`src/rtl/mc_controller.sv`:
```
// Multi-cycle MIPS control FSM: FETCH/DECODE/EXEC/MEM/WB sequencing with a data-memory handshake.
// Optional MC_CTRL_MDU_EN adds mult/div sequencing through a fixed-latency MDWAIT state.
module mc_controller #(
  parameter int ALU_W  = 4,
  parameter int MD_LAT = 4
) (
  input  logic             clk,
  input  logic             reset_n,
  input  logic [5:0]       op,
  input  logic [5:0]       func,
  input  logic             zero,
  input  logic             dm_ack,
  output logic             pc_we,
  output logic             ir_we,
  output logic             reg_we,
  output logic             dm_req,
  output logic             mem_we,
  output logic [1:0]       reg_dst,
  output logic [1:0]       to_reg,
  output logic [1:0]       ext_sel,
  output logic             alu_src,
  output logic [ALU_W-1:0] alu_op,
  output logic [1:0]       npc_sel,
  output logic             md_start,
  output logic             md_busy,
  output logic             instr_done,
  output logic [2:0]       state
);

  typedef enum logic [2:0] {
    S_IDLE   = 3'd0,
    S_FETCH  = 3'd1,
    S_DECODE = 3'd2,
    S_EXEC   = 3'd3,
    S_MEM    = 3'd4,
    S_WB     = 3'd5,
    S_MDWAIT = 3'd6
  } state_t;

  localparam logic [5:0] OP_RTYPE = 6'h00, OP_J   = 6'h02, OP_JAL = 6'h03, OP_BEQ = 6'h04;
  localparam logic [5:0] OP_ORI   = 6'h0d, OP_LUI = 6'h0f, OP_LW  = 6'h23, OP_SW  = 6'h2b;
  localparam logic [5:0] F_JR     = 6'h08, F_ADDU = 6'h21, F_SUBU = 6'h23;

  if (MD_LAT < 1) begin : g_md_lat_check
    $error("MD_LAT must be at least 1");
  end

  state_t cur, nxt;

  logic is_r, is_addu, is_subu, is_jr, is_j, is_jal, is_beq;
  logic is_ori, is_lui, is_lw, is_sw, is_md, is_mf, go_exec;

  assign is_r    = (op == OP_RTYPE);
  assign is_addu = is_r && (func == F_ADDU);
  assign is_subu = is_r && (func == F_SUBU);
  assign is_jr   = is_r && (func == F_JR);
  assign is_j    = (op == OP_J);
  assign is_jal  = (op == OP_JAL);
  assign is_beq  = (op == OP_BEQ);
  assign is_ori  = (op == OP_ORI);
  assign is_lui  = (op == OP_LUI);
  assign is_lw   = (op == OP_LW);
  assign is_sw   = (op == OP_SW);

`ifdef MC_CTRL_MDU_EN
  localparam int unsigned CNT_W = $clog2(MD_LAT + 1);
  logic [CNT_W-1:0] cnt;

  assign is_md   = is_r && ((func == 6'h18) || (func == 6'h1a));
  assign is_mf   = is_r && ((func == 6'h10) || (func == 6'h12));
  assign md_busy = (cnt != '0);

  always_ff @(posedge clk or negedge reset_n) begin
    if (!reset_n)                        cnt <= '0;
    else if (md_start)                   cnt <= CNT_W'(MD_LAT);
    else if (cur == S_MDWAIT && cnt != '0) cnt <= cnt - 1'b1;
  end
`else
  assign is_md   = 1'b0;
  assign is_mf   = 1'b0;
  assign md_busy = 1'b0;
`endif

  assign go_exec = is_addu | is_subu | is_ori | is_lui | is_lw | is_sw | is_beq | is_md | is_mf;
  assign state   = cur;

  always_ff @(posedge clk or negedge reset_n) begin
    if (!reset_n) cur <= S_IDLE;
    else          cur <= nxt;
  end

  always_comb begin
    nxt        = cur;
    pc_we      = 1'b0;
    ir_we      = 1'b0;
    reg_we     = 1'b0;
    dm_req     = 1'b0;
    mem_we     = 1'b0;
    reg_dst    = 2'd0;
    to_reg     = 2'd0;
    ext_sel    = 2'd0;
    alu_src    = 1'b0;
    alu_op     = '0;
    npc_sel    = 2'd0;
    md_start   = 1'b0;
    instr_done = 1'b0;
    case (cur)
      S_IDLE: nxt = S_FETCH;
      S_FETCH: begin
        ir_we = 1'b1;
        pc_we = 1'b1;
        nxt   = S_DECODE;
      end
      S_DECODE: begin
        if (is_j || is_jr) begin
          pc_we      = 1'b1;
          npc_sel    = is_jr ? 2'd3 : 2'd2;
          instr_done = 1'b1;
          nxt        = S_FETCH;
        end else if (is_jal) begin
          // PC jumps here; WB later writes the link address into $31
          pc_we   = 1'b1;
          npc_sel = 2'd2;
          nxt     = S_WB;
        end else if (go_exec) begin
          nxt = S_EXEC;
        end else begin
          instr_done = 1'b1;
          nxt        = S_FETCH;
        end
      end
      S_EXEC: begin
        if (is_subu)             alu_op = ALU_W'(1);
        if (is_ori) begin
          alu_op  = ALU_W'(2);
          alu_src = 1'b1;
        end
        if (is_lui) begin
          ext_sel = 2'd2;
          alu_src = 1'b1;
        end
        if (is_lw || is_sw) begin
          ext_sel = 2'd1;
          alu_src = 1'b1;
        end
        if (is_beq) begin
          alu_op     = ALU_W'(1);
          pc_we      = zero;
          npc_sel    = 2'd1;
          ext_sel    = 2'd1;
          instr_done = 1'b1;
          nxt        = S_FETCH;
        end else if (is_lw || is_sw) begin
          nxt = S_MEM;
        end else if (is_md) begin
          md_start = 1'b1;
          nxt      = S_MDWAIT;
        end else begin
          nxt = S_WB;
        end
      end
      S_MEM: begin
        dm_req = 1'b1;
        mem_we = is_sw;
        if (dm_ack) begin
          instr_done = is_sw;
          nxt        = is_sw ? S_FETCH : S_WB;
        end
      end
      S_WB: begin
        reg_we     = 1'b1;
        instr_done = 1'b1;
        nxt        = S_FETCH;
        if (is_jal) begin
          reg_dst = 2'd2;
          to_reg  = 2'd2;
        end else if (is_lw) begin
          to_reg = 2'd1;
        end else if (is_mf) begin
          reg_dst = 2'd1;
          to_reg  = 2'd3;
        end else if (is_r) begin
          reg_dst = 2'd1;
        end
      end
`ifdef MC_CTRL_MDU_EN
      S_MDWAIT: begin
        // counter reaches 0 on the same edge that leaves MDWAIT
        if (cnt <= CNT_W'(1)) begin
          instr_done = 1'b1;
          nxt        = S_FETCH;
        end
      end
`endif
      default: nxt = S_IDLE;
    endcase
  end

endmodule

```
`config.mk`:
```
export PLATFORM = ihp-sg13g2
export DESIGN_NAME = mc_controller
export DESIGN_NICKNAME = d
export VERILOG_FILES = /design/src/rtl/mc_controller.sv
export SDC_FILE = /design/constraint.sdc
export NUM_CORES = 1
export LEC_CHECK = 0
export BUFFER_PORTS_ARGS = -buffer_cell sg13g2_buf_2
export CORE_AREA = 25 25 88 91
export CTS_CLUSTER_SIZE = 4
export DETAILED_ROUTE_END_ITERATION = 16
export DIE_AREA = 0 0 113 116
export GPL_ROUTABILITY_DRIVEN = 0
export HOLD_SLACK_MARGIN = 0.05
export SETUP_SLACK_MARGIN = 0.1
export SYNTH_ARGS = -nofsm -noshare
export SYNTH_HDL_FRONTEND = slang
export SYNTH_SLANG_ARGS = --single-unit
export TNS_END_PERCENT = 10
```
`constraint.sdc`:
```
create_clock -name clk -period 1.5 [get_ports clk]
set_input_delay 0.15 -clock clk [delete_from_list [all_inputs] [get_ports clk]]
set_output_delay 0.15 -clock clk [all_outputs]
set_load 0.01 [all_outputs]
```
`ihp-sg13g2_excerpts/config.mk`:
```
# Excerpt of ihp-sg13g2/config.mk
# A value set with ?= is a default, which the design's own settings replace.
export DONT_USE_CELLS += \
sg13g2_lgcp_1 \
sg13g2_sighold \
sg13g2_slgcp_1 \
sg13g2_dfrbp_2
export MIN_ROUTING_LAYER    ?= Metal2
export MAX_ROUTING_LAYER    ?= Metal5
```
`ihp-sg13g2_excerpts/tech.lef`:
```
# Excerpt of ihp-sg13g2/lef/sg13g2_tech.lef
LAYER Metal2
  TYPE ROUTING ;
  DIRECTION VERTICAL ;
  PITCH 0.48 ;
  WIDTH 0.20 ;
END Metal2
LAYER Metal3
  TYPE ROUTING ;
  DIRECTION HORIZONTAL ;
  PITCH 0.42 ;
  WIDTH 0.20 ;
END Metal3
LAYER Metal4
  TYPE ROUTING ;
  DIRECTION VERTICAL ;
  PITCH 0.48 ;
  WIDTH 0.20 ;
END Metal4
LAYER Metal5
  TYPE ROUTING ;
  DIRECTION HORIZONTAL ;
  PITCH 0.42 ;
  WIDTH 0.20 ;
END Metal5
# Excerpt of ihp-sg13g2/lef/sg13g2_stdcell.lef
SITE CoreSite
  CLASS CORE ;
  SIZE 0.48 BY 3.78 ;
END CoreSite
```
`ihp-sg13g2_excerpts/setRC.tcl`:
```
# Excerpt of ihp-sg13g2/setRC.tcl
# Resistance in kohm and capacitance in pF, per um of wire. Final timing uses extracted values instead.
set_layer_rc -layer Metal2 -resistance 2.53519E-03 -capacitance 1.69121E-04
set_layer_rc -layer Metal3 -resistance 1.54329E-03 -capacitance 1.82832E-04
set_layer_rc -layer Metal4 -resistance 6.31424E-04 -capacitance 1.66454E-04
set_layer_rc -layer Metal5 -resistance 6.84051E-04 -capacitance 8.57431E-05
set_wire_rc -signal -resistance 2.07259E-03 -capacitance 1.73072E-04
set_wire_rc -clock -resistance 2.48603E-03 -capacitance 1.44812E-04
```
`ihp-sg13g2_excerpts/cells.lib`:
```
/* An excerpt, not the whole library; the values are those that the flow read. It holds, for a
   selection of cell families, the type with the most total area after synthesis of the first run.
   Some cells of the worst setup path after layout of the first run are included. Delay tables are
   given for some arcs of that path. Where several tables fit an arc's edges, the slowest sets its
   delay; tables that set no delay on this path are left out. Everything else is left out. */
/* ihp-sg13g2/lib/sg13g2_stdcell_typ_1p20V_25C.lib */
library (sg13g2_stdcell_typ_1p20V_25C) {
  delay_model : table_lookup;
  capacitive_load_unit (1,pf);
  leakage_power_unit : "1pW";
  time_unit : "1ns";
  voltage_unit : "1V";
  nom_temperature : 25;
  nom_voltage : 1.2;
  operating_conditions (sg13g2_stdcell_typ_1p20V_25C) {
    process : 1;
    temperature : 25;
    voltage : 1.2;
  }
  lu_table_template (TIMING_DELAY_7x7ds1) {
    variable_1 : input_net_transition;
    variable_2 : total_output_net_capacitance;
  }
  cell (sg13g2_a221oi_1) {
    area : 14.5152;
    pin (Y) {
      direction : "output";
      function : "!((A1*A2)+(B1*B2)+C1)";
      timing () {
        related_pin : "B1";
        timing_sense : negative_unate;
        timing_type : combinational;
        when : "(A1 * !A2 * B2 * !C1)";
        cell_fall (TIMING_DELAY_7x7ds1) {
          index_1 ("0.0186, 0.0966, 0.174, 0.3294, 0.6408, 1.263, 2.5074");
          index_2 ("0.001, 0.0234, 0.039, 0.0648, 0.108, 0.18, 0.3");
          values ( \
            "0.0456987, 0.140543, 0.204977, 0.311165, 0.488858, 0.783945, 1.27583", \
            "0.0772352, 0.182867, 0.247744, 0.354006, 0.531577, 0.826971, 1.31864", \
            "0.0973099, 0.22022, 0.288454, 0.39594, 0.573366, 0.868583, 1.36089", \
            "0.125271, 0.279726, 0.35872, 0.474954, 0.656384, 0.951571, 1.4426", \
            "0.164035, 0.369101, 0.468489, 0.607673, 0.810948, 1.11896, 1.61198", \
            "0.214233, 0.495308, 0.626451, 0.807252, 1.05676, 1.41303, 1.94152", \
            "0.276867, 0.662791, 0.844992, 1.08689, 1.41815, 1.86809, 2.49803" \
          );
        }
      }
    }
    pin (A1) {
      direction : "input";
      capacitance : 0.00296655;
    }
    pin (A2) {
      direction : "input";
      capacitance : 0.00300247;
    }
    pin (B1) {
      direction : "input";
      capacitance : 0.00292453;
    }
    pin (B2) {
      direction : "input";
      capacitance : 0.00302059;
    }
    pin (C1) {
      direction : "input";
      capacitance : 0.0028559;
    }
  }
  cell (sg13g2_buf_2) {
    area : 9.072;
    pin (X) {
      direction : "output";
      function : "A";
      timing () {
        related_pin : "A";
        timing_sense : positive_unate;
        timing_type : combinational;
        cell_rise (TIMING_DELAY_7x7ds1) {
          index_1 ("0.0186, 0.0966, 0.174, 0.3294, 0.6408, 1.263, 2.5074");
          index_2 ("0.001, 0.0468, 0.078, 0.1296, 0.216, 0.36, 0.6");
          values ( \
            "0.0560683, 0.126202, 0.169967, 0.241918, 0.362315, 0.562233, 0.895548", \
            "0.0935084, 0.164723, 0.20844, 0.280341, 0.400506, 0.601202, 0.934418", \
            "0.117733, 0.190429, 0.234213, 0.306203, 0.42641, 0.626761, 0.960431", \
            "0.152792, 0.229717, 0.272788, 0.344359, 0.46425, 0.664215, 0.997503", \
            "0.200937, 0.287749, 0.330368, 0.401223, 0.520785, 0.719891, 1.05289", \
            "0.26609, 0.368462, 0.411913, 0.48229, 0.601108, 0.800279, 1.13212", \
            "0.354724, 0.48041, 0.528316, 0.600564, 0.719995, 0.917843, 1.24889" \
          );
        }
      }
    }
    pin (A) {
      direction : "input";
      capacitance : 0.00261926;
    }
  }
  cell (sg13g2_dfrbpq_1) {
    area : 48.9888;
    cell_leakage_power : 510.516;
    pin (Q) {
      direction : "output";
      function : "IQ";
    }
    pin (CLK) {
      direction : "input";
      capacitance : 0.00276968;
    }
    pin (D) {
      direction : "input";
      capacitance : 0.00141962;
    }
    pin (RESET_B) {
      direction : "input";
      capacitance : 0.00508666;
    }
    ff (IQ,IQN) {
      clear : "RESET_B'";
      clocked_on : "CLK";
      next_state : "D";
    }
  }
  cell (sg13g2_inv_1) {
    area : 5.4432;
    cell_leakage_power : 63.0032;
    pin (Y) {
      direction : "output";
      function : "!(A)";
    }
    pin (A) {
      direction : "input";
      capacitance : 0.00286745;
    }
  }
  cell (sg13g2_nand3b_1) {
    area : 12.7008;
    pin (Y) {
      direction : "output";
      function : "!(!A_N*B*C)";
      timing () {
        related_pin : "C";
        timing_sense : negative_unate;
        timing_type : combinational;
        cell_fall (TIMING_DELAY_7x7ds1) {
          index_1 ("0.0186, 0.0966, 0.174, 0.3294, 0.6408, 1.263, 2.5074");
          index_2 ("0.001, 0.0234, 0.039, 0.0648, 0.108, 0.18, 0.3");
          values ( \
            "0.0602347, 0.196311, 0.289526, 0.443685, 0.701302, 1.13078, 1.84671", \
            "0.0852217, 0.226951, 0.320666, 0.475036, 0.733121, 1.16292, 1.87931", \
            "0.10193, 0.253028, 0.347963, 0.502714, 0.761096, 1.19073, 1.90678", \
            "0.125252, 0.297875, 0.3982, 0.556315, 0.81563, 1.24579, 1.96327", \
            "0.156048, 0.372453, 0.48493, 0.655241, 0.923731, 1.35708, 2.07363", \
            "0.194118, 0.488339, 0.623842, 0.820704, 1.115, 1.57035, 2.29791", \
            "0.252543, 0.653643, 0.835225, 1.07949, 1.42691, 1.93549, 2.71271" \
          );
        }
      }
    }
    pin (A_N) {
      direction : "input";
      capacitance : 0.00222256;
    }
    pin (B) {
      direction : "input";
      capacitance : 0.00297309;
    }
    pin (C) {
      direction : "input";
      capacitance : 0.00298984;
    }
  }
  cell (sg13g2_nor2_1) {
    area : 7.2576;
    cell_leakage_power : 82.9235;
    pin (Y) {
      direction : "output";
      function : "!(A+B)";
    }
    pin (A) {
      direction : "input";
      capacitance : 0.00304068;
    }
    pin (B) {
      direction : "input";
      capacitance : 0.00291906;
    }
  }
  cell (sg13g2_o21ai_1) {
    area : 9.072;
    cell_leakage_power : 126.64;
    pin (Y) {
      direction : "output";
      function : "!((A1+A2)*B1)";
    }
    pin (A1) {
      direction : "input";
      capacitance : 0.00337155;
    }
    pin (A2) {
      direction : "input";
      capacitance : 0.0033406;
    }
    pin (B1) {
      direction : "input";
      capacitance : 0.00320963;
    }
  }
}
```
**Use of the excerpt's cells after synthesis of the first run**

Cells by type:

| library cell | number | total area (um^2) |
|---|---|---|
| dfrbpq_1 | 3 | 147.0 |
| nor2_1 | 9 | 65.3 |
| o21ai_1 | 6 | 54.4 |
| inv_1 | 9 | 49.0 |
| nand3b_1 | 3 | 38.1 |
| a221oi_1 | 1 | 14.5 |
| types not in the excerpt (19) | 52 | 520.7 |
| total | 83 | 889.0 |

**Slew, load and delay along the final worst setup path of the first run**

Loads are pin plus wire capacitance. Wire resistance can move a delay away from a plain table lookup.

- Kind: in2out
- Arrival at the input port: 0.1500 ns

Arcs:

| library cell | pins | edge in and out | wire delay to the input (ns) | input slew (ns) | fanout | load (pF) | cell delay (ns) | output arrival (ns) |
|---|---|---|---|---|---|---|---|---|
| buf_2 | A -> X | rise -> rise | 0.0000 | 0.0001 | 4 | 0.0160 | 0.0700 | 0.2200 |
| buf_1 | A -> X | rise -> rise | 0.0002 | 0.0421 | 6 | 0.0271 | 0.1357 | 0.3560 |
| nand3b_1 | C -> Y | rise -> fall | 0.0003 | 0.1164 | 3 | 0.0106 | 0.1514 | 0.5076 |
| nor4_1 | D -> Y | fall -> rise | 0.0002 | 0.1146 | 2 | 0.0095 | 0.2031 | 0.7109 |
| a221oi_1 | B1 -> Y | rise -> fall | 0.0001 | 0.2168 | 1 | 0.0045 | 0.1257 | 0.8368 |
| o21ai_1 | B1 -> Y | fall -> rise | 0.0000 | 0.0996 | 1 | 0.0038 | 0.0629 | 0.8997 |
| buf_2 | A -> X | rise -> rise | 0.0000 | 0.0812 | 1 | 0.0147 | 0.1073 | 1.0070 |

- Data arrival time: 1.0073 ns
- Required time: 1.3500 ns
- Setup slack: 0.3427 ns

==> metrics.txt, run 1 <==
status=complete, no violations; beginning of the critical path=op[1]; Placeable Area=4010 um^2; buffer type at the clock tree root=sg13g2_buf_2; number of max-fanout violations in the final report=0; Total Routing Usage GR=0.0310; DRT Pass-1 Iters=4; aggregate global routing overflow=0; area share of the largest cell type after synthesis=0.165; max_slew headroom=0.914; post-layout minimum cycle time=1.16 ns; category of the most critical setup path=in -> out; Hold Crit Class=in -> async; number of buffers created by CTS=3; first-pass GRT wire length=4380 um; insertion delay to the later sink of the worst-skew pair=0.14 ns; crit start category=input port; effective utilization at floorplan=0.222; y dimension of the die=116 um; leading area contributor after synthesis=sg13g2_dfrbpq_1; proportion of layout cells with a drive suffix above 1=0.328; Clk network pwr share=0.138; Port Buffers=35; fraction of power spent switching nets=0.401; Yosys Warn Count=1; placed insts=115; kind of capture point of the worst setup path=primary output; number of setup violations in the final report=0; register-to-register setup slack=0.63 ns; Flop pwr share=0.359; count of antenna-violating nets left after detailed routing=0; Filler Cells Inserted=308; DRC=0; Comb pwr share=0.503; Clock Skew=0.00435 ns; vias in the first global route=624; Net Switching=204 uW; total area of multi-input combinational cells=611 um^2; ratio of routed vias to standard cells=5.43; final worst-path cycle share=0.772; sequential element share of the synthesized area=0.165; overall die width=113 um; clock tree from TritonCTS=built; hold violation count in the final report=0; area taken by flip-flops and latches=147 um^2; number of instances in the synthesized netlist=83; clock transition at the register clock pins on the worst setup and hold paths after CTS=0.03 ns; maximum number of pins on one net before global-route repair=9; internal power=305 uW; syn avg cell area=10.7 um^2; number of antenna violations at the first check in global routing=0; Yosys cell types=25; total power consumption of the routed design=509 uW; die area=13100 um^2; average wire per cell in the routed design=25.9 um; Layout Area Growth over Synthesis=34.3%; Hold-fix buffers, CTS=0; number of DRC violations after detailed-routing iteration 0=27; total vias in the final route=646; Pwr Density=426 nW/um^2; post-CTS sizing=0; TritonCTS Sinks=3; Row Count=17; WP data required=1.35 ns; end of the critical path=instr_done; number of H-tree levels=1; number of buffers on the longest clock path=2; Netlist Area Pre-Place=889 um^2; most area-consuming cells after synthesis=sg13g2_dfrbpq_1, sg13g2_nor2_1, sg13g2_nor3_1, sg13g2_o21ai_1, sg13g2_inv_1; Top-Level Pins=40; NumNets Final=136; final wirelength=3080 um; flip-flop count of the largest register, all copies and words added=3; total setup buffers inserted after CTS=0; DP Wirelength=2750 um; Max Slew Vio Count=0; count of non-filler cells in the finished layout=119; cell count of the worst reg-to-reg path=5; max_cap viols=0; maximum clock frequency=864 MHz; number of well-tap cells placed=0; antenna fix cells=0; maximum resistive drop on vdd=1.13 mV; unrepaired setup endpoints after global routing=false; P_leak=0.174 uW; crit-path max FO=6; launch instance of the worst register-to-register path=state[2]$_DFFE_PN0P_; endpoint of the lowest-slack register-to-register path=state[0]$_DFFE_PN0P_; measured slew at the worst slew-check pin=0.217 ns; setup_tns=0 ns; WP data arrival=1.01 ns; number of synthesized register bits=3
## how the worst min path moves through the flow
stage | slack, ns | end | cells after the start | start
5_1_grt | 0.20 | state[2]$_DFFE_PN0P_ | 1 | reset_n
4_1_cts | 0.19 | state[1]$_DFFE_PN0P_ | 1 | reset_n
2_1_floorplan | 0.25 | state[0]$_DFFE_PN0P_ | 0 | reset_n
3_5_place_dp | 0.33 | state[1]$_DFFE_PN0P_ | 1 | reset_n
3_3_place_gp | 0.33 | state[1]$_DFFE_PN0P_ | 1 | reset_n
6_report | 0.19 | state[1]$_DFFE_PN0P_ | 1 | reset_n
## worst max-delay path: stages
cell and delay (ns):
sg13g2_buf_2 0.07, sg13g2_buf_1 0.14, sg13g2_nand3b_1 0.15, sg13g2_nor4_1 0.20
sg13g2_a221oi_1 0.13, sg13g2_o21ai_1 0.06, sg13g2_buf_2 0.11
## area by class of cell
type                    count  share of cell area
multi-input cells          63               0.512
repair buffers             36               0.272
flip-flops and latches      3               0.123
inverters                   9              0.0410
tie cells                   4              0.0243
clock buffers               3              0.0228
clock inverters             1             0.00456
## cells in the mapped netlist, drive strengths merged
cell type / count
inv: 9
nor2: 9
buf: 7
nor3: 7
o21ai: 6
nand3: 5
or2: 5
a21oi: 4
nand2: 4
nand2b: 4
nor4: 4
dfrbpq: 3
nand3b: 3
and2: 2
and3: 2
or3: 2
or4: 2
a221oi: 1
a22oi: 1
nand4: 1
nor2b: 1
tielo: 1
## placed cells by master, fill, tap and decap left out, types with 4 or more instances in the layout
master / n
sg13g2_a21oi_1: 4
sg13g2_buf_2: 38
sg13g2_inv_1: 10
sg13g2_nand2_1: 4
sg13g2_nand2b_1: 4
sg13g2_nand3_1: 5
sg13g2_nor2_1: 9
sg13g2_nor3_1: 7
sg13g2_o21ai_1: 6
sg13g2_or2_1: 5
sg13g2_tielo: 4
## cell families (layout without fill, tap and decap cells)
logic type / Yosys count / after routing / share of synthesized area
AND/OR/NAND/NOR: 51 / 51 / 0.557
buffers and inverters: 16 / 49 / 0.139
AO/OA/AOI/OAI: 12 / 12 / 0.131
flip-flops: 3 / 3 / 0.165
other: 1 / 4 / 0.00816
## power by group through the flow
| stage | Clock [uW] | Sequential [uW] | Combinational (uW) |
|---|---|---|---|
| 3_5_place_dp | 0 | 185 | 262 |
| 6_report | 70.1 | 183 | 256 |
| 5_1_grt | 72.2 | 189 | 288 |
| 4_1_cts | 69.0 | 184 | 263 |
| 3_3_place_gp | 0 | 183 | 256 |
| 2_1_floorplan | 0 | 185 | 136 |
## metrics by stage
stage	area, um^2	hold WS [ns]	setup WS, ns	util
after floorplan	911	0.247	0.565	-
after global placement	1160	0.333	0.373	0.290
after detailed placement	1160	0.334	0.348	0.290
after CTS	1190	0.192	0.337	0.298
after global routing	1190	0.196	0.223	0.298
final	1190	0.188	0.343	0.298
## layer usage
metal	vias up	track usage	routed length, um
Metal5	-	0	2
Metal1	353	-	-
Metal2	271	0.0854	1830
Metal3	20	0.0428	1190
Metal4	2	0	59
No activity file was read; power rests on OpenSTA's default activity.
==> inputs of run 2 (changes only) <==
Clock period 1.5 ns to 1.1 ns, I/O delays scaled along.
==> metrics.txt, run 2 (synthesized netlist as in run 1, its figures left out) <==
status=complete, no violations; setup_tns=0 ns (unchanged); WP data arrival=0.90 ns (-0.11 ns); Port Buffers=35 (unchanged); maximum cell stage delay along the critical path=0.19 ns (about the same); Critical Path, Cell by Cell=nand2b_2 -> nor2_2 -> buf_1 -> nand3_1 -> o21ai_1 -> buf_2; beginning of the critical path=state[2]$_DFFE_PN0P_; category of the most critical setup path=reg -> out; endpoint of the lowest-slack register-to-register path=state[0]$_DFFE_PN0P_; number of H-tree levels=1 (unchanged); Layout Area Growth over Synthesis=55.7%; flip-flop count of the largest register, all copies and words added=3 (unchanged); Hold Crit Class=in -> async; final wirelength=3370 um (+9.3%); leading cell type in the layout, fill and taps excluded=sg13g2_buf_2; first-pass GRT wire length=4940 um (+13%); post-layout minimum cycle time=1.01 ns; Clk network pwr share=0.111 (-0.027); fraction of power spent switching nets=0.403 (+0.00204); number of well-tap cells placed=0 (unchanged); hold violation count in the final report=0 (unchanged); crit-path max FO=5 (-1); Placeable Area=4010 um^2 (unchanged); final worst-path cycle share=0.919; number of DRC violations after detailed-routing iteration 0=59 (+120%); end of the critical path=npc_sel[0]; number of setup violations in the final report=0 (unchanged); pre-CTS setup slack=0.0943 ns (-0.254 ns); max_slew headroom=0.938 (+0.0245); placed insts=116 (+0.87%); maximum resistive drop on vdd=3.13 mV (+180%); number of antenna violations at the first check in global routing=0 (unchanged); number of buffers created by CTS=3 (unchanged); vias in the first global route=710 (+14%); Filler Cells Inserted=301 (-2.3%); overall die width=113 um (unchanged); register-to-register setup slack=0.09 ns (-0.54 ns); maximum clock frequency=990 MHz; clock transition at the register clock pins on the worst setup and hold paths after CTS=0.03 ns (about the same); WP data required=0.99 ns (-0.36 ns); DP Wirelength=2760 um (+0.53%); aggregate global routing overflow=0 (unchanged); effective utilization at floorplan=0.222 (unchanged); Net Switching=343 uW (+68%); utilization after layout=0.345 (+0.0475); y dimension of the die=116 um (unchanged); Comb pwr share=0.578 (+0.075); NumNets Final=153 (+13%); max_cap viols=0 (unchanged); ratio of routed vias to standard cells=5.26 (-3.2%); total vias in the final route=715 (+11%); count of antenna-violating nets left after detailed routing=0 (unchanged); kind of capture point of the worst setup path=primary output; antenna fix cells=0 (unchanged); internal power=507 uW (+66%); measured slew at the worst slew-check pin=0.155 ns (-0.0614 ns); insertion delay to the later sink of the worst-skew pair=0.14 ns (about the same); Flop pwr share=0.311 (-0.048); proportion of layout cells with a drive suffix above 1=0.412 (+0.0840); DRT Pass-1 Iters=4 (unchanged); commonest cells after routing, fill and taps aside=sg13g2_buf_2, sg13g2_buf_1, sg13g2_inv_1; number of buffers on the longest clock path=2 (unchanged); worst setup margin=0.0896 ns (-0.253 ns); number of max-fanout violations in the final report=0 (unchanged); Max Slew Vio Count=0 (unchanged); crit start category=flip-flop; Row Count=17 (unchanged); Clock Skew=0.00130 ns (-0.00305 ns); buffer type at the clock tree root=sg13g2_buf_2; TritonCTS Sinks=3 (unchanged); unrepaired setup endpoints after global routing=true; Pwr Density=614 nW/um^2 (+44%); P_leak=0.164 uW (-5.9%); CP max stage cell=sg13g2_dfrbpq_2; maximum number of pins on one net before global-route repair=9 (unchanged); Top-Level Pins=40 (unchanged); Total Routing Usage GR=0.0344 (+0.00344); die area=13100 um^2 (unchanged); DRC=0 (unchanged); launch instance of the worst register-to-register path=state[2]$_DFFE_PN0P_; average wire per cell in the routed design=24.8 um (-4.3%); Hold-fix buffers, CTS=0 (unchanged); cell count of the worst reg-to-reg path=9 (+4); count of non-filler cells in the finished layout=136 (+14%); clock tree from TritonCTS=built
==> run 2: layer usage <==
layer | global-route usage | vias up | routed length (um)
Metal5 | 0 | - | 0
Metal4 | 0 | 0 | 71
Metal3 | 0.0476 | 17 | 1300
Metal2 | 0.0949 | 313 | 1990
Metal1 | - | 385 | -
==> run 2: worst max-delay path: cells and delay by family, from the launching register on <==
family | cells | cell delay (ns)
AND/OR/NAND/NOR | 3 | 0.32
AO/OA/AOI/OAI | 1 | 0.05
flip-flops | 1 | 0.19
buffers and inverters | 2 | 0.21
==> run 2: timing repair <==
action,CTS,global route
pin swaps,2,8
gates cloned,0,0
gates resized for setup,7,9
setup buffers,13,3
setup endpoints to repair,14,14
==> run 2: cell type report <==
| cell class | count | area (um^2) | area share |
|---|---|---|---|
| Clock inverter | 1 | 5.44 | 0.00393 |
| Tie cell | 4 | 29.0 | 0.0210 |
| Multi-Input combinational cell | 63 | 662 | 0.478 |
| Clock buffer | 3 | 27.2 | 0.0197 |
| Timing Repair Buffer | 53 | 457 | 0.330 |
| Inverter | 9 | 50.8 | 0.0367 |
| Sequential cell | 3 | 152 | 0.110 |
==> run 2: through the flow <==
stage,total power (uW),instance area [um^2],hold slack [ns]
floorplan,437,911,0.207
global placement,598,1170,0.292
detailed placement,607,1170,0.294
CTS,805,1320,0.151
global route,918,1380,0.151
finish,850,1380,0.151
==> run 2: worst min path at each step <==
stage               depth (start not counted)     from                   end  slack, ns
floorplan                                   0  reset_n  state[0]$_DFFE_PN0P_       0.21
global placement                            1  reset_n  state[1]$_DFFE_PN0P_       0.29
detailed placement                          1  reset_n  state[1]$_DFFE_PN0P_       0.29
CTS                                         1  reset_n  state[1]$_DFFE_PN0P_       0.15
global route                                1  reset_n  state[2]$_DFFE_PN0P_       0.15
finish                                      1  reset_n  state[1]$_DFFE_PN0P_       0.15
==> run 2: power by group through the flow <==
stage	registers (uW)	logic, uW	clock network [uW]
2_1_floorplan	252	186	0
3_3_place_gp	249	349	0
3_5_place_dp	254	353	0
4_1_cts	253	457	95.2
5_1_grt	269	547	102
6_report	265	491	94.2
==> inputs of run 3 (changes only) <==
Settings changed: MAX_ROUTING_LAYER from default to Metal4.
==> metrics.txt, run 3 (synthesized netlist as in run 1, its figures left out) <==
insertion delay to the later sink of the worst-skew pair=0.14 ns (about the same); Top-Level Pins=40 (unchanged); number of setup violations in the final report=0 (unchanged); hold violation count in the final report=0 (unchanged); effective utilization at floorplan=0.222 (unchanged); Hold-fix buffers, CTS=0 (unchanged); average wire per cell in the routed design=24.8 um (+0.27%); number of DRC violations after detailed-routing iteration 0=39 (-34%); max_slew headroom=0.934 (-0.00356); antenna fix cells=0 (unchanged); WP data arrival=0.90 ns (about the same); maximum cell stage delay along the critical path=0.19 ns (about the same); Clk network pwr share=0.111 (about the same); number of antenna violations at the first check in global routing=0 (unchanged); WP data required=0.99 ns (about the same); max_cap viols=0 (unchanged); total vias in the final route=705 (-1.4%); buffer type at the clock tree root=sg13g2_buf_2; count of buffering cells on the critical path with inverters included=2 (unchanged); Port Buffers=35 (unchanged); category of the most critical setup path=reg -> out; Row Count=17 (unchanged); Hold Crit Class=in -> async; leading cell type in the layout, fill and taps excluded=sg13g2_buf_2; number of buffers on the longest clock path=2 (unchanged); number of H-tree levels=1 (unchanged); first-pass GRT wire length=4920 um (-0.45%); number of buffers created by CTS=3 (unchanged); crit-path leading delay family=simple AND/OR/NAND/NOR gates; crit start category=flip-flop; unrepaired setup endpoints after global routing=true; worst setup margin=0.0901 ns (+0.000449 ns); Max Slew Vio Count=0 (unchanged); DRT Pass-1 Iters=4 (unchanged); count of antenna-violating nets left after detailed routing=0 (unchanged); utilization after layout=0.345 (unchanged); measured slew at the worst slew-check pin=0.164 ns (+0.00894 ns); Comb pwr share=0.577 (about the same); status=complete, no violations; final wirelength=3380 um (+0.27%); aggregate global routing overflow=0 (unchanged); die area=13100 um^2 (unchanged); Worst Hold Margin=0.151 ns (-0.000227 ns); clock tree from TritonCTS=built; DRC=0 (unchanged); fraction of power spent switching nets=0.403 (about the same); commonest cells after routing, fill and taps aside=sg13g2_buf_2, sg13g2_buf_1, sg13g2_inv_1; CP max stage cell=sg13g2_dfrbpq_2; NumNets Final=153 (unchanged); Net Switching=343 uW (about the same); Layout Area Growth over Synthesis=55.7% (unchanged); P_leak=0.164 uW (unchanged); final worst-path cycle share=0.918 (about the same); maximum resistive drop on vdd=3.19 mV (+1.8%); clock transition at the register clock pins on the worst setup and hold paths after CTS=0.03 ns (about the same); setup_tns=0 ns (unchanged); post-layout minimum cycle time=1.01 ns (-0.000449 ns); internal power=507 uW (about the same); Critical Path, Cell by Cell=nand2b_2 -> nor2_2 -> buf_1 -> nand3_1 -> o21ai_1 -> buf_2; kind of capture point of the worst setup path=primary output; pre-CTS setup slack=0.0943 ns (unchanged); vias in the first global route=727 (+2.4%); crit-path max FO=5 (unchanged); TritonCTS Sinks=3 (unchanged); Clock Skew=0.00141 ns (+0.000109 ns); Pwr Density=614 nW/um^2 (about the same); proportion of layout cells with a drive suffix above 1=0.412 (unchanged); Total Routing Usage GR=0.0474 (+0.0130); flip-flop count of the largest register, all copies and words added=3 (unchanged); y dimension of the die=116 um (unchanged); maximum clock frequency=990 MHz (about the same); number of well-tap cells placed=0 (unchanged); overall die width=113 um (unchanged); number of max-fanout violations in the final report=0 (unchanged); DP Wirelength=2760 um (unchanged); Placeable Area=4010 um^2 (unchanged); Flop pwr share=0.312 (about the same); ratio of routed vias to standard cells=5.18 (-1.4%); maximum number of pins on one net before global-route repair=9 (unchanged)
## run 3: power groups by stage
stage | logic, uW | clock network [uW] | registers (uW)
finish | 491 | 94.3 | 265
detailed placement | 353 | 0 | 254
CTS | 457 | 95.2 | 253
floorplan | 186 | 0 | 252
global route | 546 | 102 | 269
global placement | 349 | 0 | 249
## run 3: per-layer routing
metal	share of wire	up-vias	routed length, um	track usage
Metal3	0.39	8	1310	0.0476
Metal2	0.61	312	2050	0.0946
Metal4	0.0056	0	19	0
Metal5	0	-	0	-
Metal1	-	385	-	-
## run 3: final cells by class
class | instances | area [um^2]
fillers | 301 | 2630
multi-input cells | 63 | 662
flip-flops and latches | 3 | 152
inverters | 9 | 50.8
repair buffers | 53 | 457
clock inverters | 1 | 5.44
clock buffers | 3 | 27.2
tie cells | 4 | 29.0
## run 3: final timing paths
check,from,to,slack [ns],cells past startpoint
worst max register to register,state[2]$_DFFE_PN0P_,state[0]$_DFFE_PN0P_,0.10,9
worst max-delay path,state[2]$_DFFE_PN0P_,npc_sel[0],0.09,6
max in group asynchronous,reset_n,state[2]$_DFFE_PN0P_,0.93,1
worst min register to register,state[0]$_DFFE_PN0P_,state[0]$_DFFE_PN0P_,0.47,3
min in group clk,func[3],state[1]$_DFFE_PN0P_,0.30,4
worst min-delay path,reset_n,state[1]$_DFFE_PN0P_,0.15,1
## run 3: repair_timing
item | 4_1_cts | 5_1_grt
hold endpoints to repair | 0 | 0
setup endpoints to repair | 14 | 14
pin swaps | 2 | 8
resized for setup | 7 | 9
setup buffers | 13 | 3
## run 3: through the flow
stage / total power [uW] / cells / cell area (um^2)
2_1_floorplan: 437 / 86 / 911
3_3_place_gp: 598 / 116 / 1170
3_5_place_dp: 607 / 116 / 1170
4_1_cts: 805 / 133 / 1320
5_1_grt: 917 / 136 / 1380
6_report: 850 / 136 / 1380
